This run uses the ASAP7 PDK with modified .lib files. The gates' delay, capacitance and power values were changed, so the results differ from those of the original ASAP7. The other PDK files (.lef, .gds, wire RC) are unchanged.

===== src/rtl/demux_dispatch_ctrl_if.sv =====
// Command and demux-side signals of the dispatcher. The master modport is the
// environment (requesters plus destinations); the slave modport is the dispatcher.
interface demux_dispatch_ctrl_if #(
    parameter int SEL_WIDTH  = 2,
    parameter int DATA_WIDTH = 32,
    parameter int DEPTH      = 4
);
    localparam int NDEST = 2 ** SEL_WIDTH;
    localparam int CNT_W = $clog2(DEPTH) + 1;

    logic                  flush_i;
    logic                  push_valid_i;
    logic                  push_ready_o;
    logic [SEL_WIDTH-1:0]  push_dest_i;
    logic [DATA_WIDTH-1:0] push_data_i;
    logic [SEL_WIDTH-1:0]  sel_o;
    logic [DATA_WIDTH-1:0] data_o;
    logic [NDEST-1:0]      valid_o;
    logic [NDEST-1:0]      ready_i;
    logic [CNT_W-1:0]      count_o;
    logic                  drop_o;

    modport master (
        output flush_i, push_valid_i, push_dest_i, push_data_i, ready_i,
        input  push_ready_o, sel_o, data_o, valid_o, count_o, drop_o
    );

    modport slave (
        input  flush_i, push_valid_i, push_dest_i, push_data_i, ready_i,
        output push_ready_o, sel_o, data_o, valid_o, count_o, drop_o
    );
endinterface


===== src/rtl/demux_dispatch_ctrl.sv =====
// Buffered demux dispatcher: FIFO of (dest, data) commands feeding a registered
// output stage that holds each command until its destination is ready or it times out.
module demux_dispatch_ctrl #(
    parameter int SEL_WIDTH  = 2,
    parameter int DATA_WIDTH = 32,
    parameter int DEPTH      = 4,
    parameter int TIMEOUT    = 16
) (
    input  logic                 clk_i,
    input  logic                 rst_i,
    demux_dispatch_ctrl_if.slave bus
);
    localparam int PTR_W   = $clog2(DEPTH);
    localparam int CNT_W   = PTR_W + 1;
    localparam int STALL_W = (TIMEOUT > 1) ? $clog2(TIMEOUT) : 1;

    typedef enum logic {S_EMPTY, S_HOLD} state_t;

    state_t                state_q, state_d;
    logic [SEL_WIDTH-1:0]  mem_dest [DEPTH];
    logic [DATA_WIDTH-1:0] mem_data [DEPTH];
    logic [PTR_W-1:0]      wr_ptr, rd_ptr;
    logic [CNT_W-1:0]      count_q;
    logic [SEL_WIDTH-1:0]  sel_q;
    logic [DATA_WIDTH-1:0] data_q;
    logic [STALL_W-1:0]    stall_q;
    logic                  drop_q;
    logic                  hold, transfer, timeout_hit, fifo_nempty, push, pop;

    assign hold        = (state_q == S_HOLD);
    assign transfer    = hold && bus.ready_i[sel_q];
    // A ready in the timeout cycle wins, so timeout only fires without a transfer.
    assign timeout_hit = (TIMEOUT != 0) && hold && !transfer &&
                         (stall_q == STALL_W'(TIMEOUT - 1));
    assign fifo_nempty = (count_q != '0);

    // No passthrough when full: ready depends on occupancy only.
    assign bus.push_ready_o = (count_q < CNT_W'(DEPTH)) && !rst_i;
    assign push = bus.push_valid_i && bus.push_ready_o && !bus.flush_i;
    assign pop  = fifo_nempty && !bus.flush_i && (!hold || transfer || timeout_hit);

    assign bus.sel_o   = sel_q;
    assign bus.data_o  = data_q;
    assign bus.count_o = count_q;
    assign bus.drop_o  = drop_q;

    always_ff @(posedge clk_i or posedge rst_i) begin
        if (rst_i) state_q <= S_EMPTY;
        else       state_q <= state_d;
    end

    always_comb begin
        state_d = state_q;
        if (bus.flush_i) begin
            state_d = S_EMPTY;
        end else begin
            case (state_q)
                S_EMPTY: if (fifo_nempty) state_d = S_HOLD;
                S_HOLD:  if (transfer || timeout_hit) state_d = fifo_nempty ? S_HOLD : S_EMPTY;
                default: state_d = S_EMPTY;
            endcase
        end
    end

    always_comb begin
        bus.valid_o = '0;
        if (hold) bus.valid_o[sel_q] = 1'b1;
    end

    always_ff @(posedge clk_i) begin
        if (push) begin
            mem_dest[wr_ptr] <= bus.push_dest_i;
            mem_data[wr_ptr] <= bus.push_data_i;
        end
    end

    // Count is kept separately from the pointers so full and empty never alias.
    always_ff @(posedge clk_i or posedge rst_i) begin
        if (rst_i) begin
            wr_ptr  <= '0;
            rd_ptr  <= '0;
            count_q <= '0;
        end else if (bus.flush_i) begin
            wr_ptr  <= '0;
            rd_ptr  <= '0;
            count_q <= '0;
        end else begin
            if (push) wr_ptr <= wr_ptr + PTR_W'(1);
            if (pop)  rd_ptr <= rd_ptr + PTR_W'(1);
            count_q <= count_q + CNT_W'(push) - CNT_W'(pop);
        end
    end

    always_ff @(posedge clk_i or posedge rst_i) begin
        if (rst_i) begin
            sel_q   <= '0;
            data_q  <= '0;
            stall_q <= '0;
            drop_q  <= 1'b0;
        end else begin
            drop_q <= timeout_hit && !bus.flush_i;
            if (!bus.flush_i && hold && !transfer && !timeout_hit)
                stall_q <= stall_q + STALL_W'(1);
            else
                stall_q <= '0;
            if (pop) begin
                sel_q  <= mem_dest[rd_ptr];
                data_q <= mem_data[rd_ptr];
            end
        end
    end
endmodule


===== src/flat_wrapper.sv =====
// flat-port wrapper written by rule: the top's interface ports become plain ports
module demux_dispatch_ctrl_flat 
#(
    parameter int SEL_WIDTH  = 2,
    parameter int DATA_WIDTH = 32,
    parameter int DEPTH      = 4,
    parameter int TIMEOUT    = 16
)
  (clk_i, rst_i, bus_flush_i, bus_push_valid_i, bus_push_dest_i, bus_push_data_i, bus_ready_i, bus_push_ready_o, bus_sel_o, bus_data_o, bus_valid_o, bus_count_o, bus_drop_o);
  demux_dispatch_ctrl_if #(.SEL_WIDTH(SEL_WIDTH), .DATA_WIDTH(DATA_WIDTH), .DEPTH(DEPTH)) bus_i ();
  input  logic clk_i;
  input  logic rst_i;
  input wire logic [$bits(bus_i.flush_i)-1:0] bus_flush_i;
  input wire logic [$bits(bus_i.push_valid_i)-1:0] bus_push_valid_i;
  input wire logic [$bits(bus_i.push_dest_i)-1:0] bus_push_dest_i;
  input wire logic [$bits(bus_i.push_data_i)-1:0] bus_push_data_i;
  input wire logic [$bits(bus_i.ready_i)-1:0] bus_ready_i;
  output wire logic [$bits(bus_i.push_ready_o)-1:0] bus_push_ready_o;
  output wire logic [$bits(bus_i.sel_o)-1:0] bus_sel_o;
  output wire logic [$bits(bus_i.data_o)-1:0] bus_data_o;
  output wire logic [$bits(bus_i.valid_o)-1:0] bus_valid_o;
  output wire logic [$bits(bus_i.count_o)-1:0] bus_count_o;
  output wire logic [$bits(bus_i.drop_o)-1:0] bus_drop_o;
  assign bus_i.flush_i = bus_flush_i;
  assign bus_i.push_valid_i = bus_push_valid_i;
  assign bus_i.push_dest_i = bus_push_dest_i;
  assign bus_i.push_data_i = bus_push_data_i;
  assign bus_i.ready_i = bus_ready_i;
  assign bus_push_ready_o = bus_i.push_ready_o;
  assign bus_sel_o = bus_i.sel_o;
  assign bus_data_o = bus_i.data_o;
  assign bus_valid_o = bus_i.valid_o;
  assign bus_count_o = bus_i.count_o;
  assign bus_drop_o = bus_i.drop_o;
  demux_dispatch_ctrl #(.SEL_WIDTH(SEL_WIDTH), .DATA_WIDTH(DATA_WIDTH), .DEPTH(DEPTH), .TIMEOUT(TIMEOUT)) u_core (.clk_i(clk_i), .rst_i(rst_i), .bus(bus_i));
endmodule

===== config.mk =====
export PLATFORM = asap7
export DESIGN_NAME = demux_dispatch_ctrl_flat
export DESIGN_NICKNAME = d
export VERILOG_FILES = /design/src/rtl/demux_dispatch_ctrl_if.sv /design/src/rtl/demux_dispatch_ctrl.sv /design/src/flat_wrapper.sv
export SDC_FILE = /design/constraint.sdc
export NUM_CORES = 1
export LEC_CHECK = 0
export BC_NLDM_LIB_FILES = /design/modified/asap7sc7p5t_AO_RVT_FF_nldm_211120.lib /design/modified/asap7sc7p5t_INVBUF_RVT_FF_nldm_220122.lib /design/modified/asap7sc7p5t_OA_RVT_FF_nldm_211120.lib /design/modified/asap7sc7p5t_SIMPLE_RVT_FF_nldm_211120.lib /design/modified/asap7sc7p5t_SEQ_RVT_FF_nldm_220123.lib
export BUFFER_PORTS_ARGS = -buffer_cell BUFx2_ASAP7_75t_R
export CELL_PAD_IN_SITES_DETAIL_PLACEMENT = 0
export CELL_PAD_IN_SITES_GLOBAL_PLACEMENT = 1
export CORE_MARGIN = 1
export CORE_UTILIZATION = 35
export CORNER = BC
export CTS_BUF_LIST = BUFx16f_ASAP7_75t_R
export CTS_CLUSTER_DIAMETER = 40
export DETAILED_ROUTE_END_ITERATION = 8
export GPL_TIMING_DRIVEN = 1
export PLACE_DENSITY = 0.66
export SLEW_MARGIN = 20
export SYNTH_ARGS = -nofsm -noshare
export SYNTH_HDL_FRONTEND = slang
export SYNTH_SLANG_ARGS = --single-unit

===== constraint.sdc =====
# times in ps, capacitances in fF
create_clock -name clk_i -period 360 [get_ports clk_i]
set_input_delay 54 -clock clk_i [delete_from_list [all_inputs] [get_ports clk_i]]
set_output_delay 54 -clock clk_i [all_outputs]
set_load 1 [all_outputs]

===== asap7_excerpts/config.mk =====
# Excerpt of asap7/config.mk
# The design's config.mk overrides what is set with ?=.
export DONT_USE_CELLS          = *x1p*_ASAP7* *xp*_ASAP7*
export DONT_USE_CELLS          += SDF* ICG*
export IO_PLACER_H             ?= M4
export IO_PLACER_V             ?= M5
export PLACE_DENSITY ?= 0.60
export MIN_ROUTING_LAYER       ?= M2
export MIN_CLK_ROUTING_LAYER   ?= M4
export MAX_ROUTING_LAYER       ?= M7

===== asap7_excerpts/tech.lef =====
# Excerpt of asap7/lef/asap7_tech_1x_201209.lef
LAYER M1
  TYPE ROUTING ;
  DIRECTION VERTICAL ;
  PITCH 0.036 ;
  WIDTH 0.018 ;
END M1
LAYER M2
  TYPE ROUTING ;
  DIRECTION HORIZONTAL ;
  WIDTH 0.018 ;
  PITCH 0.045 0.036 ;
END M2
LAYER M3
  TYPE ROUTING ;
  DIRECTION VERTICAL ;
  PITCH 0.036 ;
  WIDTH 0.018 ;
END M3
LAYER M4
  TYPE ROUTING ;
  DIRECTION HORIZONTAL ;
  PITCH 0.048 ;
  WIDTH 0.024 ;
END M4
LAYER M5
  TYPE ROUTING ;
  DIRECTION VERTICAL ;
  PITCH 0.048 ;
  WIDTH 0.024 ;
END M5
LAYER M6
  TYPE ROUTING ;
  DIRECTION HORIZONTAL ;
  PITCH 0.064 ;
  WIDTH 0.032 ;
END M6
LAYER M7
  TYPE ROUTING ;
  DIRECTION VERTICAL ;
  PITCH 0.064 ;
  WIDTH 0.032 ;
  TYPE ROUTING ;
  DIRECTION VERTICAL ;
END M7
# Excerpt of asap7/lef/asap7sc7p5t_28_R_1x_220121a.lef
SITE asap7sc7p5t
  CLASS CORE ;
  SIZE 0.054 BY 0.270 ;
END asap7sc7p5t

===== asap7_excerpts/setRC.tcl =====
# Excerpt of asap7/setRC.tcl
# Resistance in kohm and capacitance in fF, per um of wire. Final timing uses extracted values instead.
set_layer_rc -layer M2 -resistance 4.62311E-02 -capacitance 1.84542E-01
set_layer_rc -layer M3 -resistance 3.63251E-02 -capacitance 1.53955E-01
set_layer_rc -layer M4 -resistance 2.03083E-02 -capacitance 1.89434E-01
set_layer_rc -layer M5 -resistance 1.93005E-02 -capacitance 1.71593E-01
set_layer_rc -layer M6 -resistance 1.18619E-02 -capacitance 1.76146E-01
set_layer_rc -layer M7 -resistance 1.25311E-02 -capacitance 1.47030E-01
set_wire_rc -signal -resistance 3.23151E-02 -capacitance 1.73323E-01
set_wire_rc -clock -resistance 5.13971E-02 -capacitance 1.44549E-01

===== asap7_excerpts/modified/cells.lib =====
/* modified .lib (not the original values) */
/* Excerpt of the modified library that the flow read. It holds, for a selection of cell families,
   the type with the most instances after synthesis of run 1. Some cells of the worst setup path
   after layout of run 1 are included. Delay tables are given for some arcs of that path, cut to the
   rows and columns near its slews and loads. Of an arc's conditions, only those that set its delay
   on the path are kept. The other tables are samples, cut to their first index points. All files
   have the units and conditions of the first. Everything else is left out. */
/* /design/modified/asap7sc7p5t_AO_RVT_FF_nldm_211120.lib (modified) */
library (asap7sc7p5t_AO_RVT_FF_nldm_211120) {
  delay_model : table_lookup;
  capacitive_load_unit (1,ff);
  leakage_power_unit : "1pW";
  time_unit : "1ps";
  voltage_unit : "1V";
  input_threshold_pct_fall : 50;
  input_threshold_pct_rise : 50;
  nom_voltage : 0.77;
  output_threshold_pct_fall : 50;
  output_threshold_pct_rise : 50;
  slew_lower_threshold_pct_fall : 10;
  slew_lower_threshold_pct_rise : 10;
  slew_upper_threshold_pct_fall : 90;
  slew_upper_threshold_pct_rise : 90;
  lu_table_template (delay_template_7x7_x1) {
    variable_1 : input_net_transition;
    variable_2 : total_output_net_capacitance;
  }
  cell (AO211x2_ASAP7_75t_R) {
    area : 0.23328;
    pin (Y) {
      direction : output;
      function : "(A1 * A2) + (B) + (C)";
      max_capacitance : 92.16;
      timing () {
        related_pin : "B";
        timing_sense : positive_unate;
        timing_type : combinational;
        when : "(A1 * !A2 * !C)";
        cell_fall (delay_template_7x7_x1) {
          index_1 ("10, 20, 40");
          index_2 ("1.44, 2.88");
          values ( \
            "15.1797, 17.2669", \
            "17.0231, 19.1099", \
            "19.727, 21.8971" \
          );
        }
      }
    }
    pin (A1) {
      direction : input;
      capacitance : 0.919117;
    }
    pin (A2) {
      direction : input;
      capacitance : 0.870949;
    }
    pin (B) {
      direction : input;
      capacitance : 0.831481;
    }
    pin (C) {
      direction : input;
      capacitance : 0.86854;
    }
  }
  cell (AO21x1_ASAP7_75t_R) {
    area : 0.08748;
    leakage_power () {
      value : 105.799;
    }
    pin (Y) {
      direction : output;
      function : "(A1 * A2) + (B)";
      max_capacitance : 46.08;
    }
    pin (A1) {
      direction : input;
      capacitance : 0.570407;
    }
    pin (A2) {
      direction : input;
      capacitance : 0.583439;
    }
    pin (B) {
      direction : input;
      capacitance : 0.583706;
    }
  }
}
/* /design/modified/asap7sc7p5t_INVBUF_RVT_FF_nldm_220122.lib (modified) */
library (asap7sc7p5t_INVBUF_RVT_FF_nldm_211120) {
  lu_table_template (delay_template_7x7_x1) {
    variable_1 : input_net_transition;
    variable_2 : total_output_net_capacitance;
  }
  cell (BUFx2_ASAP7_75t_R) {
    area : 0.0729;
    leakage_power () {
      value : 149.603;
    }
    pin (Y) {
      direction : output;
      function : "A";
      max_capacitance : 92.16;
    }
    pin (A) {
      direction : input;
      capacitance : 0.605894;
    }
  }
  cell (BUFx3_ASAP7_75t_R) {
    area : 0.08748;
    pin (Y) {
      direction : output;
      function : "A";
      max_capacitance : 92.16;
      timing () {
        related_pin : "A";
        timing_sense : positive_unate;
        timing_type : combinational;
        cell_rise (delay_template_7x7_x1) {
          index_1 ("10, 20");
          index_2 ("11.52, 23.04, 46.08, 92.16");
          values ( \
            "17.4583, 25.2742, 40.7704, 71.7074", \
            "19.5005, 27.3189, 42.8268, 73.7601" \
          );
        }
      }
    }
    pin (A) {
      direction : input;
      capacitance : 0.728189;
    }
  }
  cell (INVx1_ASAP7_75t_R) {
    area : 0.04374;
    leakage_power () {
      value : 33.5947;
    }
    pin (Y) {
      direction : output;
      function : "!A";
      max_capacitance : 46.08;
      timing () {
        related_pin : "A";
        timing_sense : negative_unate;
        timing_type : combinational;
        cell_fall (delay_template_7x7_x1) {
          index_1 ("40, 80, 160");
          index_2 ("23.04, 46.08");
          values ( \
            "47.2303, 84.3682", \
            "56.0817, 93.5669", \
            "73.2557, 111.52" \
          );
        }
      }
    }
    pin (A) {
      direction : input;
      capacitance : 0.608507;
    }
  }
}
/* /design/modified/asap7sc7p5t_OA_RVT_FF_nldm_211120.lib (modified) */
library (asap7sc7p5t_OA_RVT_FF_nldm_211120) {
  lu_table_template (delay_template_7x7_x1) {
    variable_1 : input_net_transition;
    variable_2 : total_output_net_capacitance;
  }
  power_lut_template (power_template_7x7_x1) {
    variable_1 : input_transition_time;
    variable_2 : total_output_net_capacitance;
  }
  cell (OA211x2_ASAP7_75t_R) {
    area : 0.11664;
    pin (Y) {
      direction : output;
      function : "(A1 * B * C) + (A2 * B * C)";
      max_capacitance : 92.16;
      timing () {
        related_pin : "C";
        timing_sense : positive_unate;
        timing_type : combinational;
        when : "(A1 * A2 * B)";
        cell_fall (delay_template_7x7_x1) {
          index_1 ("80, 160");
          index_2 ("1.44, 2.88, 5.76");
          values ( \
            "42.4171, 44.9999, 48.9798", \
            "56.9473, 59.7886, 64.131" \
          );
        }
      }
    }
    pin (A1) {
      direction : input;
      capacitance : 0.573636;
    }
    pin (A2) {
      direction : input;
      capacitance : 0.604644;
    }
    pin (B) {
      direction : input;
      capacitance : 0.463238;
    }
    pin (C) {
      direction : input;
      capacitance : 0.474097;
    }
  }
  cell (OA21x2_ASAP7_75t_R) {
    area : 0.10206;
    leakage_power () {
      value : 131.416;
    }
    pin (Y) {
      direction : output;
      function : "(A1 * B) + (A2 * B)";
      max_capacitance : 92.16;
      internal_power () {
        related_pin : "B";
        when : "(!A1 * A2)";
        rise_power (power_template_7x7_x1) {
          index_1 ("5, 10");
          index_2 ("1.44, 2.88");
          values ( \
            "0.170247, 0.178126", \
            "0.165621, 0.172977" \
          );
        }
      }
    }
    pin (A1) {
      direction : input;
      capacitance : 0.655458;
    }
    pin (A2) {
      direction : input;
      capacitance : 0.687399;
    }
    pin (B) {
      direction : input;
      capacitance : 0.6745;
    }
  }
}
/* /design/modified/asap7sc7p5t_SIMPLE_RVT_FF_nldm_211120.lib (modified) */
library (asap7sc7p5t_SIMPLE_RVT_FF_nldm_250407) {
  lu_table_template (delay_template_7x7) {
    variable_1 : input_net_transition;
    variable_2 : total_output_net_capacitance;
  }
  power_lut_template (power_template_7x7) {
    variable_1 : input_transition_time;
    variable_2 : total_output_net_capacitance;
  }
  cell (AND3x1_ASAP7_75t_R) {
    area : 0.08748;
    cell_leakage_power : 95.4338;
    leakage_power () {
      value : 95.4338;
    }
    pin (Y) {
      direction : output;
      function : "(A * B * C)";
      max_capacitance : 46.08;
      timing () {
        related_pin : "A";
        timing_sense : positive_unate;
        timing_type : combinational;
        cell_rise (delay_template_7x7) {
          index_1 ("5, 10, 20");
          index_2 ("0.72, 1.44");
          values ( \
            "13.6292, 15.8443", \
            "14.7158, 16.9186", \
            "16.8696, 19.0839" \
          );
        }
      }
    }
    pin (A) {
      direction : input;
      capacitance : 0.685988;
    }
    pin (B) {
      direction : input;
      capacitance : 0.643069;
    }
    pin (C) {
      direction : input;
      capacitance : 0.677688;
    }
  }
  cell (FAx1_ASAP7_75t_R) {
    area : 0.20412;
    cell_leakage_power : 290.86;
    leakage_power () {
      value : 290.86;
    }
    pin (CON) {
      direction : output;
      function : "(!A * !B) + (!A * !CI) + (!B * !CI)";
      max_capacitance : 46.08;
      timing () {
        related_pin : "A";
        timing_sense : negative_unate;
        timing_type : combinational;
        cell_rise (delay_template_7x7) {
          index_1 ("5, 10");
          index_2 ("0.72, 1.44, 2.88");
          values ( \
            "7.30397, 9.26952, 13.1574", \
            "8.00821, 9.98036, 13.8798" \
          );
        }
      }
    }
    pin (SN) {
      direction : output;
      function : "(A * B * !CI) + (A * !B * CI) + (!A * B * CI) + (!A * !B * !CI)";
      max_capacitance : 46.08;
    }
    pin (A) {
      direction : input;
      capacitance : 2.20674;
    }
    pin (B) {
      direction : input;
      capacitance : 2.42134;
    }
    pin (CI) {
      direction : input;
      capacitance : 1.78339;
    }
  }
  cell (NAND2x1_ASAP7_75t_R) {
    area : 0.08748;
    cell_leakage_power : 70.8321;
    leakage_power () {
      value : 70.8321;
    }
    pin (Y) {
      direction : output;
      function : "(!A) + (!B)";
      max_capacitance : 46.08;
      timing () {
        related_pin : "A";
        timing_sense : negative_unate;
        timing_type : combinational;
        cell_rise (delay_template_7x7) {
          index_1 ("5, 10, 20");
          index_2 ("0.72, 1.44, 2.88");
          values ( \
            "6.20395, 7.80576, 10.9194", \
            "7.51518, 9.12656, 12.2614", \
            "9.83544, 11.7527, 15.0112" \
          );
        }
      }
    }
    pin (A) {
      direction : input;
      capacitance : 1.14372;
    }
    pin (B) {
      direction : input;
      capacitance : 1.14538;
    }
  }
  cell (NOR2x1_ASAP7_75t_R) {
    area : 0.08748;
    cell_leakage_power : 47.2491;
    leakage_power () {
      value : 47.2491;
    }
    pin (Y) {
      direction : output;
      function : "(!A * !B)";
      max_capacitance : 46.08;
      timing () {
        related_pin : "A";
        timing_sense : negative_unate;
        timing_type : combinational;
        cell_rise (delay_template_7x7) {
          index_1 ("5, 10");
          index_2 ("0.72, 1.44, 2.88");
          values ( \
            "4.32459, 5.52863, 7.88357", \
            "5.10138, 6.34385, 8.71057" \
          );
        }
      }
      internal_power () {
        related_pin : "B";
        rise_power (power_template_7x7) {
          index_1 ("5, 10, 20");
          index_2 ("0.72, 1.44, 2.88");
          values ( \
            "0.512844, 0.524696, 0.534228", \
            "0.499667, 0.509495, 0.522448", \
            "0.497338, 0.502325, 0.510586" \
          );
        }
      }
    }
    pin (A) {
      direction : input;
      capacitance : 0.936918;
    }
    pin (B) {
      direction : input;
      capacitance : 0.949603;
    }
  }
  cell (OR2x2_ASAP7_75t_R) {
    area : 0.08748;
    cell_leakage_power : 124.955;
    leakage_power () {
      value : 124.955;
    }
    pin (Y) {
      direction : output;
      function : "(A) + (B)";
      max_capacitance : 92.16;
      timing () {
        related_pin : "A";
        timing_sense : positive_unate;
        timing_type : combinational;
        cell_rise (delay_template_7x7) {
          index_1 ("5, 10, 20");
          index_2 ("1.44, 2.88");
          values ( \
            "8.14171, 9.48423", \
            "9.03131, 10.3704", \
            "10.708, 12.047" \
          );
        }
      }
    }
    pin (A) {
      direction : input;
      capacitance : 0.614307;
    }
    pin (B) {
      direction : input;
      capacitance : 0.612085;
    }
  }
  cell (TIEHIx1_ASAP7_75t_R) {
    area : 0.04374;
    cell_leakage_power : 0.977276;
    leakage_power () {
      value : 0.977276;
    }
    pin (H) {
      direction : output;
      function : "1";
    }
  }
  cell (XNOR2x2_ASAP7_75t_R) {
    area : 0.16038;
    cell_leakage_power : 280.944;
    leakage_power () {
      value : 280.944;
    }
    pin (Y) {
      direction : output;
      function : "(A * B) + (!A * !B)";
      max_capacitance : 92.16;
      timing () {
        related_pin : "A";
        timing_sense : non_unate;
        timing_type : combinational;
        cell_rise (delay_template_7x7) {
          index_1 ("5, 10");
          index_2 ("1.44, 2.88, 5.76");
          values ( \
            "11.6118, 12.8815, 15.1612", \
            "12.2588, 13.5316, 15.8089" \
          );
        }
      }
    }
    pin (A) {
      direction : input;
      capacitance : 1.22293;
    }
    pin (B) {
      direction : input;
      capacitance : 1.1462;
    }
  }
}
/* /design/modified/asap7sc7p5t_SEQ_RVT_FF_nldm_220123.lib (modified) */
library (asap7sc7p5t_SEQ_RVT_FF_nldm_220123) {
  lu_table_template (delay_template_7x7) {
    variable_1 : input_net_transition;
    variable_2 : total_output_net_capacitance;
  }
  power_lut_template (passive_power_template_7x1) {
    variable_1 : input_transition_time;
  }
  cell (DFFASRHQNx1_ASAP7_75t_R) {
    area : 0.37908;
    pin (QN) {
      direction : output;
      function : "IQN";
      max_capacitance : 46.08;
      timing () {
        related_pin : "CLK";
        timing_sense : non_unate;
        timing_type : rising_edge;
        cell_rise (delay_template_7x7) {
          index_1 ("5, 10");
          index_2 ("0.72, 1.44, 2.88");
          values ( \
            "36.9439, 40.4758, 46.3054", \
            "38.459, 42.001, 47.8334" \
          );
        }
      }
    }
    pin (CLK) {
      direction : input;
      capacitance : 0.387427;
    }
    pin (D) {
      direction : input;
      capacitance : 0.48004;
    }
    pin (RESETN) {
      direction : input;
      capacitance : 0.61824;
    }
    pin (SETN) {
      direction : input;
      capacitance : 0.896634;
    }
    ff (IQN,IQNN) {
      clear : "!SETN";
      clocked_on : "CLK";
      next_state : "!D";
      preset : "!RESETN";
    }
  }
  cell (DFFHQNx1_ASAP7_75t_R) {
    area : 0.2916;
    leakage_power () {
      value : 195.907;
    }
    pin (QN) {
      direction : output;
      function : "IQN";
      max_capacitance : 46.08;
    }
    pin (CLK) {
      direction : input;
      capacitance : 0.401948;
      internal_power () {
        when : "(!D * !QN)";
        fall_power (passive_power_template_7x1) {
          index_1 ("5, 10");
          values ( \
            "0.532855, 0.528554" \
          );
        }
      }
    }
    pin (D) {
      direction : input;
      capacitance : 0.478439;
    }
    ff (IQN,IQNN) {
      clocked_on : "CLK";
      next_state : "!D";
    }
  }
}

The following results are with the modified .lib, not the original.
# Word-level counts from Yosys, hierarchy flattened
# Memories as Yosys holds them, arrays and structs flattened. A register that Yosys moved wholly into a read port is not among the register bits.
# Index checks and enable logic that the tools add are counted.
dict set report totals {
  reg_bits 13
  ramBits 136
  elab_cells 59
  output_inout_bits 43
  inputBits 42
  mem_count 2
}
# memory words width rd rd_clocked_by_memory_dff write_ports line
set mem_list {}
lappend mem_list {u_core.mem_data 4 32 1 1 1 demux_dispatch_ctrl.sv:21} ;# logic [DATA_WIDTH-1:0] mem_data [DEPTH];
lappend mem_list {u_core.mem_dest 4 2 1 1 1 demux_dispatch_ctrl.sv:20} ;# logic [SEL_WIDTH-1:0] mem_dest [DEPTH];
dict set report op_classes {
  magnitude_cmp 3
  n_reduce_logical 24
  eq_ne 1
  mux 17
  bitwise 1
  addsub 5
}
# op count
set op_table {}
lappend op_table {{1-bit logical AND} 13}
lappend op_table {{2-bit two-way mux} 4}
lappend op_table {{4-bit two-way mux} 2}
lappend op_table {{1-bit two-way mux} 7}
lappend op_table {{1-bit logical NOT} 5}
lappend op_table {{2-bit by 1-bit adder with 2-bit output, second input constant} 2}
lappend op_table {{4-bit by 1-bit adder with 4-bit output, second input constant} 1}
lappend op_table {{4-bit == test, second input constant} 1}
lappend op_table {{2-bit nonzero test} 2}
lappend op_table {{3-bit by 1-bit adder with 3-bit output} 1}
lappend op_table {{1-bit logical OR} 3}
lappend op_table {{2-bit by 3-bit < comparator with 1-bit output, second input constant} 1}
lappend op_table {{3-bit < comparator, second input constant} 1}
lappend op_table {{3-bit two-way mux} 1}
lappend op_table {{3-bit nonzero test} 1}
lappend op_table {{3-bit by 1-bit subtractor with 3-bit output} 1}
lappend op_table {{1-bit binary-select mux with 2-bit select} 1}
lappend op_table {{1-bit demux with 2-bit select} 1}
lappend op_table {{2-bit by 1-bit greater-or-equal comparator with 1-bit output, second input constant} 1}
lappend op_table {{1-bit one-hot mux with 2 select lines} 1}
lappend op_table {{1-bit inverter} 1}

# Longest topological paths before layout
# Gate-level depths: netlist of run 1.
dict set report depth {
  ltp_word 10
  ltp_mapped 11
  depth_no_buf 8
}

# Worst setup path before layout of run 1
# Ideal clock, no wire load.
dict set report synth_path {
  path_kind {input to register}
  startpoint {in rst_i}
  endpoint {reg u_core.count_q[2] (netlist: u_core.bus.count_o[2])}
  setup_slack_ps 168.0
  path_stages 7
  path_buffers 0
  t_arrival_ps 177.5
  t_required_ps 345.5
  cell_sequence {INVx2 AND3x1 AND5x1 AOI21x1 FAx1 MAJx2 AND2x2}
}
dict set report synth_via {
  elab_chain_cells 7
}
# item line
set synth_rtl {}
lappend synth_rtl {{start, declared} flat_wrapper.sv:12} ;# input logic rst_i;
lappend synth_rtl {{1-bit logical NOT} demux_dispatch_ctrl.sv:38} ;# assign bus.push_ready_o = (count_q < CNT_W'(DEPTH)) && !rst_i;
lappend synth_rtl {{1-bit logical AND} demux_dispatch_ctrl.sv:38}
lappend synth_rtl {{1-bit logical AND (2 in a row)} demux_dispatch_ctrl.sv:39} ;# assign push = bus.push_valid_i && bus.push_ready_o && !bus.flush_i;
lappend synth_rtl {{3-bit by 1-bit adder with 3-bit output} demux_dispatch_ctrl.sv:90} ;# count_q <= count_q + CNT_W'(push) - CNT_W'(pop);
lappend synth_rtl {{3-bit by 1-bit subtractor with 3-bit output} demux_dispatch_ctrl.sv:90}
lappend synth_rtl {{3-bit two-way mux} demux_dispatch_ctrl.sv:83} ;# end else if (bus.flush_i) begin
lappend synth_rtl {{end signal, assigned} demux_dispatch_ctrl.sv:90}
lappend synth_rtl {{end, declared} demux_dispatch_ctrl.sv:23} ;# logic [CNT_W-1:0] count_q;
# Every way passes these cells.
# A chain may end at the register's enable or synchronous reset.

# Cells and area after synthesis of run 1, for the excerpt's cell types
# cell count total_area_um2
set synth_cells_by_type {}
lappend synth_cells_by_type {DFFHQNx1 136 39.658}
lappend synth_cells_by_type {NOR2x1 108 9.448}
lappend synth_cells_by_type {AO21x1 83 7.261}
lappend synth_cells_by_type {INVx1 78 3.412}
lappend synth_cells_by_type {OA21x2 73 7.450}
lappend synth_cells_by_type {NAND2x1 70 6.124}
lappend synth_cells_by_type {DFFASRHQNx1 47 17.817}
lappend synth_cells_by_type {OA211x2 37 4.316}
lappend synth_cells_by_type {OR2x2 36 3.149}
lappend synth_cells_by_type {BUFx2 36 2.624}
lappend synth_cells_by_type {AO211x2 34 7.932}
lappend synth_cells_by_type {BUFx3 19 1.662}
lappend synth_cells_by_type {AND3x1 12 1.050}
lappend synth_cells_by_type {FAx1 1 0.204}
lappend synth_cells_by_type {XNOR2x2 1 0.160}
lappend synth_cells_by_type {TIEHIx1 1 0.044}
lappend synth_cells_by_type {{types not in the excerpt (20)} 145 15.951}
lappend synth_cells_by_type {{all cells} 917 128.260}

# Slew, load and delay along the final worst setup path of run 1
# Loads are pin plus wire capacitance. Wire resistance can move a delay away from a plain table lookup.
dict set report layout_launch {
  path_kind {register to register}
  launch_clock_arrival_ps 36.7
}
# cell arc edge_in_out input_wire_delay_ps in_slew_ps fanout output_load_fF cell_delay_ps t_out_ps
set layout_arcs {}
lappend layout_arcs {DFFASRHQNx1 {CLK to QN} {rise to rise} 0.0 7.5 1 0.74 37.8 74.5}
lappend layout_arcs {BUFx3 {A to Y} {rise to rise} 0.0 13.3 37 32.50 25.1 99.6}
lappend layout_arcs {INVx1 {A to Y} {rise to fall} 8.4 62.8 35 27.43 56.6 164.6}
lappend layout_arcs {OA211x2 {C to Y} {fall to fall} 6.2 107.8 1 0.68 46.0 216.8}
lappend layout_arcs {AO21x1 {B to Y} {fall to fall} 0.1 10.0 1 2.15 16.7 233.6}
lappend layout_arcs {AO211x2 {B to Y} {fall to fall} 0.5 13.2 1 0.71 14.7 248.8}
lappend layout_arcs {OA21x2 {B to Y} {fall to fall} 0.0 6.4 1 0.54 9.7 258.5}
dict set report layout_path_end {
  t_arrival_ps 258.5
  t_required_ps 389.4
  setup_slack_ps 130.9
}

The following results are with the modified .lib, not the original.
==> out/results.tsv, run 1 <==
metric	value	unit
outcome	complete, no violations	
final_cell_mix	DFFHQNx1, NOR2x1, BUFx2, AO21x1, INVx1	
finalCritPeriodShare	63.6	%
syn-cell-area	128	um^2
fp.dieW	21.1	um
yosys_warnings	1	
max_slew_margin	48.4	%
synth_largest_area_cell	DFFHQNx1	
ys_seq_elements	183	
cts_root_buf	BUFx16f	
io_pins	85	
drive_above_1_share	37.5	%
seq_area_frac_synth	44.8	%
cts_tree	built	
vias_per_cell	6.80	
skew	4.39	ps
clock_latency	38	ps
grt_max_degree	107	
wl_per_cell	2.15	um
syn_inst	917	
fin_crit	229	ps
fmax	4.36	GHz
yosys_most_used_dff	DFFHQNx1	
dieArea	447	um^2
timing.final.hold_violations	0	
post-dp-hpwl	1.55	mm
cts_setup_buffers	0	
rsz0062_at_grt	false	
cp.required	389	ps
synth_top_area_share	30.9	%
vias	7861	
critPathCaptureType	flip-flop	
initial_core_util	35.5	%
setup_viol	0	
drc_errors	0	
die_y	21.1	um
worst_path_largest_cell_delay	57	ps
rows	70	
finalWorstSetupSlack	131	ps
avgSynthCellArea	0.140	um^2
worst_ep_arrival_time	259	ps
cp_cell_sequence	BUFx3, INVx1, OA211x2, AO21x1, AO211x2, OA21x2	
critPathKind	reg2reg	
final_common_cell	DFFHQNx1	
nNetsFinal	1046	
cp_max_fo	37	
diodes	0	
portBuffers	84	
antenna_left	0	
async_flop_share	25.7	%
cts.sinks	183	
clockBufferDepth	2	
core	361	um^2
cts_buffers	17	
place_ws	123	ps
drv.max_cap_violation_count	0	
setup_tns	0	ps
max_slew.worst_pin.slew	165	ps
start_kind	flip-flop	
hold_path.class	in2reg	
power_density	21500	nW/um^2
ctsHoldBuffers	0	
drv_slew	0	
clk_pin_slew	10	ps
track_usage	6.80	%
ctsResizeCount	0	
critPathSlowestCell	INVx1	
overflow	0	
grt_pass1_vias	7230	
ir_worst_vdd	6.43	mV
areaGrowthSynthToFinish	10.5	%
htree_levels	4	
grt_first_pass_wirelength	3.91	mm
drt_iter0_markers	136	
routed_wl	2.49	mm
synth_area_leaders	DFFHQNx1, DFFASRHQNx1, NOR2x1	
worst-r2r-setup-slack	131	ps
firstDrtPassIters	3	
ys_types	36	
gp_congestion	0.541	
cellLeakagePower	0.105	uW
-- critical path, delay by kind of cell (launching register included) --
family | cells | cell delay (ps)
buffers and inverters | 2 | 82
DFF | 1 | 38
AOI/OAI and AO/OA | 4 | 87
-- power breakdown --
part           internal, uW  switching [uW]
Combinational           605             589
Clock                   456             310
Sequential              903             182
Total                  1960            1080
-- layer usage --
metal / up-vias / part of all wire, % / wire length, um / global-route usage, %
M3: 261 / 44 / 1090 / 12.2
M1: 3171 / - / - / -
M6: 0 / 0 / 0 / 0
M5: 0 / 2.4 / 60 / 1.84
M2: 4366 / 48 / 1200 / 17.6
M4: 63 / 5.5 / 136 / 1.78
M7: - / 0 / 0 / 0
-- cells by family after synthesis --
family,after synthesis,synth area share (%)
compound gates,324,29.3
xor+xnor,2,0.250
fa+ha+maj,2,0.261
buf+inv,154,8.11
flops,183,44.8
other cells,1,0.0341
simple gates,251,17.3
-- cell usage after synthesis (13+ instances only) --
master and count:
INVx1 78, OAI21x1 35, NOR2x1 108, DFFHQNx1 136
DFFASRHQNx1 47, NAND2x1 70, AO21x2 56, BUFx6f 13
OA21x2 73, AO21x1 83, OR2x2 36, OA211x2 37
BUFx3 19, AO211x2 34, BUFx2 36
-- through the flow --
step                util, %  total power, uW  hold slack, ps  instances  instance area [um^2]
global route           39.2             3170            25.9       1156                   142
CTS                    39.2             3070            24.0       1156                   142
global placement       37.3             2290            40.4       1124                   135
finish                 39.2             3040            27.9       1156                   142
floorplan                 -             2100            39.3        963                   130
detailed placement     37.3             2300            40.2       1124                   135
-- area by class of cell --
class / instances / area (um^2)
tie cells: 47 / 2.06
inverters: 83 / 3.72
multi-input cells: 579 / 60.3
clock buffers: 17 / 5.45
well taps: 140 / 4.08
clock inverters: 15 / 1.56
fillers: 1833 / 220
repair buffers: 92 / 7.06
flip-flops and latches: 183 / 57.5
-- worst paths after layout --
kind                                        start                     end  cells after the start
max reg2reg                      u_core.rd_ptr[1]   u_core.bus.data_o[27]                      6
max in group asynchronous                   rst_i   u_core.bus.data_o[27]                      3
min reg2reg                u_core.mem_data[0][11]  u_core.mem_data[0][11]                      2
max                              u_core.rd_ptr[1]   u_core.bus.data_o[27]                      6
min in group asynchronous                   rst_i        u_core.wr_ptr[0]                      3
min                            bus_push_dest_i[0]   u_core.mem_dest[2][0]                      2
-- sequential cells by signal, indices dropped and copies added (netlist names), 2 cells and up --
register / flops
u_core.mem_data: 128
u_core.bus.data_o: 32
u_core.mem_dest: 8
u_core.stall_q: 4
u_core.bus.count_o: 3
u_core.bus.sel_o: 2
u_core.rd_ptr: 2
u_core.wr_ptr: 2
No activity file was read; power rests on OpenSTA's default activity.
==> run 2: changes to the inputs <==
Clock period 360 ps to 240 ps, I/O delays scaled along.
The following results are with the modified .lib, not the original.
==> out/results.tsv, run 2 (synthesis gave the netlist of run 1 again) <==
metric	value	unit	change
core	361	um^2	unchanged
finalCritPeriodShare	82.0	%	was 63.6%
regArea	57.5	um^2	unchanged
skew	5.25	ps	was 4.39 ps
intPower	2990	uW	was 1960 uW
final_common_cell	DFFHQNx1		unchanged
areaGrowthSynthToFinish	11.7	%	was 10.5%
grt_pass1_vias	7316		was 7,230
grt_first_pass_wirelength	3.96	mm	was 3.91 mm
portBuffers	84		unchanged
clkPwrFrac	25.3	%	was 25.1%
critPathSlowestCell	DFFASRHQNx1		was INVx1
grt_max_degree	107		unchanged
final_cells	1169		was 1,156
cts_root_buf	BUFx16f		unchanged
antenna_left	0		unchanged
nNetsFinal	1059		was 1,046
switching_power	1610	uW	was 1080 uW
setup_viol	0		unchanged
start_kind	flip-flop		unchanged
largest_reg_flops	128		unchanged
fp.dieW	21.1	um	unchanged
place_inst	1137		was 1,124
cp_cell_sequence	BUFx24, NAND2x1, OA211x2, AO21x1, AO211x2, OA21x2		was BUFx3, INVx1, OA211x2, AO21x1, AO211x2, OA21x2
worst_ep_arrival_time	218	ps	was 259 ps
cts.sinks	183		unchanged
clockBufferDepth	2		unchanged
overflow	0		unchanged
dieArea	447	um^2	unchanged
fmax	5.08	GHz	was 4.36 GHz
ir_worst_vdd	8.70	mV	was 6.43 mV
clk_pin_slew	11	ps	was 10 ps
cts_tree	built		unchanged
drv.max_cap_violation_count	0		unchanged
fin_crit	197	ps	was 229 ps
drive_above_1_share	38.3	%	was 37.5%
worst_path_largest_cell_delay	51	ps	was 57 ps
rows	70		unchanged
clock_latency	39	ps	was 38 ps
post-dp-hpwl	1.66	mm	was 1.55 mm
htree_levels	4		unchanged
cp.required	262	ps	was 389 ps
power_density	32200	nW/um^2	was 21,500 nW/um^2
cellLeakagePower	0.110	uW	was 0.105 uW
max_slew_margin	71.1	%	was 48.4%
gp_congestion	0.535		was 0.541
track_usage	6.92	%	was 6.80%
rsz0062_at_grt	false		unchanged
ctsHoldBuffers	0		unchanged
vias	7984		was 7,861
placed_area	136	um^2	was 135 um^2
cp_max_fo	106		was 37
multiInputGateArea	60.3	um^2	unchanged
hold_path.class	in2reg		unchanged
ctsResizeCount	0		unchanged
final_cell_area	143	um^2	was 142 um^2
initial_core_util	35.5	%	unchanged
wl_per_cell	2.14	um	was 2.15 um
critPathCaptureType	flip-flop		unchanged
p_seq_share	35.4	%	was 35.6%
regMostFlops	u_core.mem_data		unchanged
critPathKind	reg2reg		unchanged
max_slew.worst_pin.slew	92.4	ps	was 165 ps
die_y	21.1	um	unchanged
netSwitchingFraction	35.0	%	was 35.5%
firstDrtPassIters	3		unchanged
cts_buffers	17		unchanged
setup_tns	0	ps	unchanged
diodes	0		unchanged
power_frac_comb	39.3	%	was 39.2%
outcome	complete, no violations		unchanged
vias_per_cell	6.83		was 6.80
num-fill-cells	1801		was 1,833
drt_iter0_markers	166		was 136
routed_wl	2.50	mm	was 2.49 mm
cts_setup_buffers	0		unchanged
timing.final.hold_violations	0		unchanged
io_pins	85		unchanged
final_cell_mix	DFFHQNx1, NOR2x1, BUFx2, AO21x1, INVx1		unchanged
drv_slew	0		unchanged
drc_errors	0		unchanged
==> run 2: cell count changes in the layout (fill, tap and decap cells not counted), sizes merged <==
cell | previous run | this run
BUF | 109 | 123
CKINVDC | 1 | 0
==> run 2: per-stage QoR <==
stage                     hold WS [ps]  power [uW]  util [%]  setup slack (ps)
final                             7.37        4610      39.6              43.1
after global routing              7.58        4790      39.6              31.0
after CTS                         5.61        4640      39.6              52.8
after detailed placement          40.2        3470      37.7              51.1
after global placement            40.2        3460      37.7              52.3
after floorplan                   37.2        3150         -              49.0
==> run 2: metal layers <==
metal / vias to the layer above / wire length (um) / track usage [%]
M7: - / 0 / 0
M6: 0 / 0 / 0
M5: 0 / 67 / 2.07
M4: 61 / 128 / 1.94
M3: 254 / 1100 / 12.5
M2: 4472 / 1210 / 17.5
M1: 3197 / - / -
==> run 2: critical path, delay by kind of cell, from the launching register on <==
family	cells	cell delay (ps)
AO/OA/AOI/OAI	4	61
flip-flops	1	51
buffers and inverters	1	23
AND/OR/NAND/NOR	1	18
==> run 2: path summary, 6_finish.rpt <==
| path | startpoint | to | slack (ps) | cells past startpoint |
|---|---|---|---|---|
| worst min-delay path | bus_push_data_i[26] | u_core.mem_data[0][26] | 7 | 2 |
| max in group asynchronous | rst_i | u_core.bus.data_o[25] | 197 | 3 |
| worst min register to register | u_core.mem_data[1][0] | u_core.mem_data[1][0] | 41 | 2 |
| worst max-delay path | u_core.rd_ptr[0] | u_core.bus.data_o[27] | 43 | 6 |
| min in group asynchronous | rst_i | u_core.bus.count_o[2] | 13 | 3 |
| worst max register to register | u_core.rd_ptr[0] | u_core.bus.data_o[27] | 43 | 6 |
==> run 2: power groups by stage <==
stage | clock network, uW | registers [uW] | logic, uW
floorplan | 0 | 1620 | 1540
global placement | 0 | 1650 | 1810
detailed placement | 0 | 1650 | 1820
CTS | 1180 | 1630 | 1830
global route | 1220 | 1650 | 1930
finish | 1170 | 1630 | 1810
==> run 2: cell type report <==
class / instances / share of cell area [%]
clock inverters: 14 / 0.774
flip-flops and latches: 183 / 40.1
repair buffers: 105 / 6.05
inverters: 83 / 2.60
well taps: 140 / 2.85
multi-input cells: 579 / 42.1
tie cells: 47 / 1.44
clock buffers: 18 / 4.03
==> run 3: changes to the inputs <==
Settings changed: PLACE_DENSITY 0.66 to 0.68.
Clock period 240 ps to 180 ps, I/O delays scaled along.
The following results are with the modified .lib, not the original.
==> out/results.tsv, run 3 (synthesis gave the netlist of run 1 again) <==
metric	value	unit	change
htree_levels	4		unchanged
cpMostUsedCell	BUFx6f		
drive_above_1_share	40.4	%	was 38.3%
clockBufferDepth	2		unchanged
dieArea	447	um^2	unchanged
max_slew_margin	77.2	%	was 71.1%
drv_slew	0		unchanged
clock_latency	37	ps	was 39 ps
fmax	5.64	GHz	was 5.08 GHz
wl_m3	1.12	mm	was 1.10 mm
routed-wl-m4	132	um	was 128 um
place_ws	12.1	ps	was 51.1 ps
grt_pass1_vias	7407		was 7,316
cts_setup_buffers	0		unchanged
cts.sinks	183		unchanged
power	6220	uW	was 4610 uW
max_slew.worst_pin.slew	72.9	ps	was 92.4 ps
critPathKind	reg2reg		unchanged
path_delay_family	compound AO/OA/AOI/OAI gates		unchanged
final_common_cell	DFFHQNx1		unchanged
setup_tns	0	ps	unchanged
finalWorstSetupSlack	2.79	ps	was 43.1 ps
core	361	um^2	unchanged
post-dp-hpwl	1.71	mm	was 1.66 mm
cp_max_fo	26		was 106
gp_congestion	0.539		was 0.535
vias	8135		was 7,984
grt_max_degree	49		was 107
hold_path.class	in2reg		unchanged
grt_first_pass_wirelength	3.95	mm	was 3.96 mm
antenna_left	0		unchanged
timing.final.hold_violations	0		unchanged
drv.max_cap_violation_count	0		unchanged
largest_reg_flops	128		unchanged
outcome	complete, no violations		unchanged
ir_worst_vdd	12.2	mV	was 8.70 mV
clk_pin_slew	7	ps	was 11 ps
overflow	0		unchanged
track_usage	6.89	%	was 6.92%
wl_per_cell	2.08	um	was 2.14 um
fp.dieW	21.1	um	unchanged
cp.required	199	ps	was 262 ps
regMostFlops	u_core.mem_data		unchanged
firstDrtPassIters	3		unchanged
cellLeakagePower	0.115	uW	was 0.110 uW
nNetsFinal	1096		was 1,059
die_y	21.1	um	unchanged
cp_cell_sequence	BUFx6f, BUFx6f, NAND2x1, OA211x2, AO21x1, AO211x2, OA21x2		was BUFx24, NAND2x1, OA211x2, AO21x1, AO211x2, OA21x2
cts_buffers	17		unchanged
vias_per_cell	6.75		was 6.83
fin_crit	177	ps	was 197 ps
rsz0062_at_grt	false		unchanged
m2Wirelength	1.20	mm	was 1.21 mm
worst_ep_arrival_time	197	ps	was 218 ps
diodes	0		unchanged
timing.critical_path.buf_inv	2		was 1
rows	70		unchanged
start_kind	flip-flop		unchanged
drc_errors	0		unchanged
finalCritPeriodShare	98.5	%	was 82.0%
setup_viol	0		unchanged
worst_path_largest_cell_delay	42	ps	was 51 ps
critPathSlowestCell	DFFASRHQNx1		unchanged
cts_tree	built		unchanged
final_cell_mix	DFFHQNx1, NOR2x1, BUFx2, AO21x1, INVx1		unchanged
portBuffers	84		unchanged
power_density	42400	nW/um^2	was 32,200 nW/um^2
io_pins	85		unchanged
critPathCaptureType	flip-flop		unchanged
routed_wl	2.51	mm	was 2.50 mm
fin_util	40.6	%	was 39.6%
drt_iter0_markers	189		was 166
skew	4.87	ps	was 5.25 ps
areaGrowthSynthToFinish	14.3	%	was 11.7%
cts_root_buf	BUFx16f		unchanged
initial_core_util	35.5	%	unchanged
run 3: final timing paths:
kind | start | endpoint | slack, ps | depth (start not counted)
worst max-delay path | u_core.rd_ptr[0] | u_core.bus.data_o[26] | 3 | 7
worst min-delay path | bus_push_data_i[23] | u_core.mem_data[0][23] | 4 | 2
worst max register to register | u_core.rd_ptr[0] | u_core.bus.data_o[26] | 3 | 7
worst min register to register | u_core.mem_data[1][16] | u_core.mem_data[1][16] | 41 | 2
max in group asynchronous | rst_i | u_core.bus.data_o[25] | 146 | 3
min in group asynchronous | rst_i | u_core.bus.data_o[5] | 10 | 3
run 3: area by class of cell:
| cell class | count | area, um^2 |
|---|---|---|
| timing repair buffer | 142 | 11.8 |
| clock buffer | 18 | 5.77 |
| multi-input combinational | 579 | 60.4 |
| sequential | 183 | 57.5 |
| tap | 140 | 4.08 |
| clock inverter | 14 | 1.30 |
| inverter | 83 | 3.72 |
| tie | 47 | 2.06 |
| fill | 1799 | 215 |
run 3: what timing repair did:
action | 4_1_cts | 5_1_grt
resized for setup | 0 | 0
endpoints found under the hold margin | 61 | 0
hold buffers | 20 | 0
run 3: through the flow:
stage | cell area, um^2 | cells | hold slack, ps
2_1_floorplan | 130 | 963 | 28.2
5_1_grt | 147 | 1206 | 0.103
3_3_place_gp | 138 | 1154 | 40.0
6_report | 147 | 1206 | 3.89
3_5_place_dp | 138 | 1154 | 40.2
4_1_cts | 147 | 1206 | 0.162
run 3: per-layer routing:
| metal | vias up | global-route usage, % | part of all wire, % |
|---|---|---|---|
| M7 | - | 0 | 0 |
| M6 | 0 | 0 | 0 |
| M5 | 0 | 2.10 | 2.7 |
| M4 | 57 | 1.61 | 5.3 |
| M3 | 269 | 12.3 | 44 |
| M2 | 4538 | 17.8 | 48 |
| M1 | 3271 | - | - |
run 3: where the power goes:
part | leakage, uW | switching (uW) | internal, uW
sequential | 0.0316 | 342 | 1810
combinational | 0.0724 | 1220 | 1300
clock | 0.0109 | 603 | 948
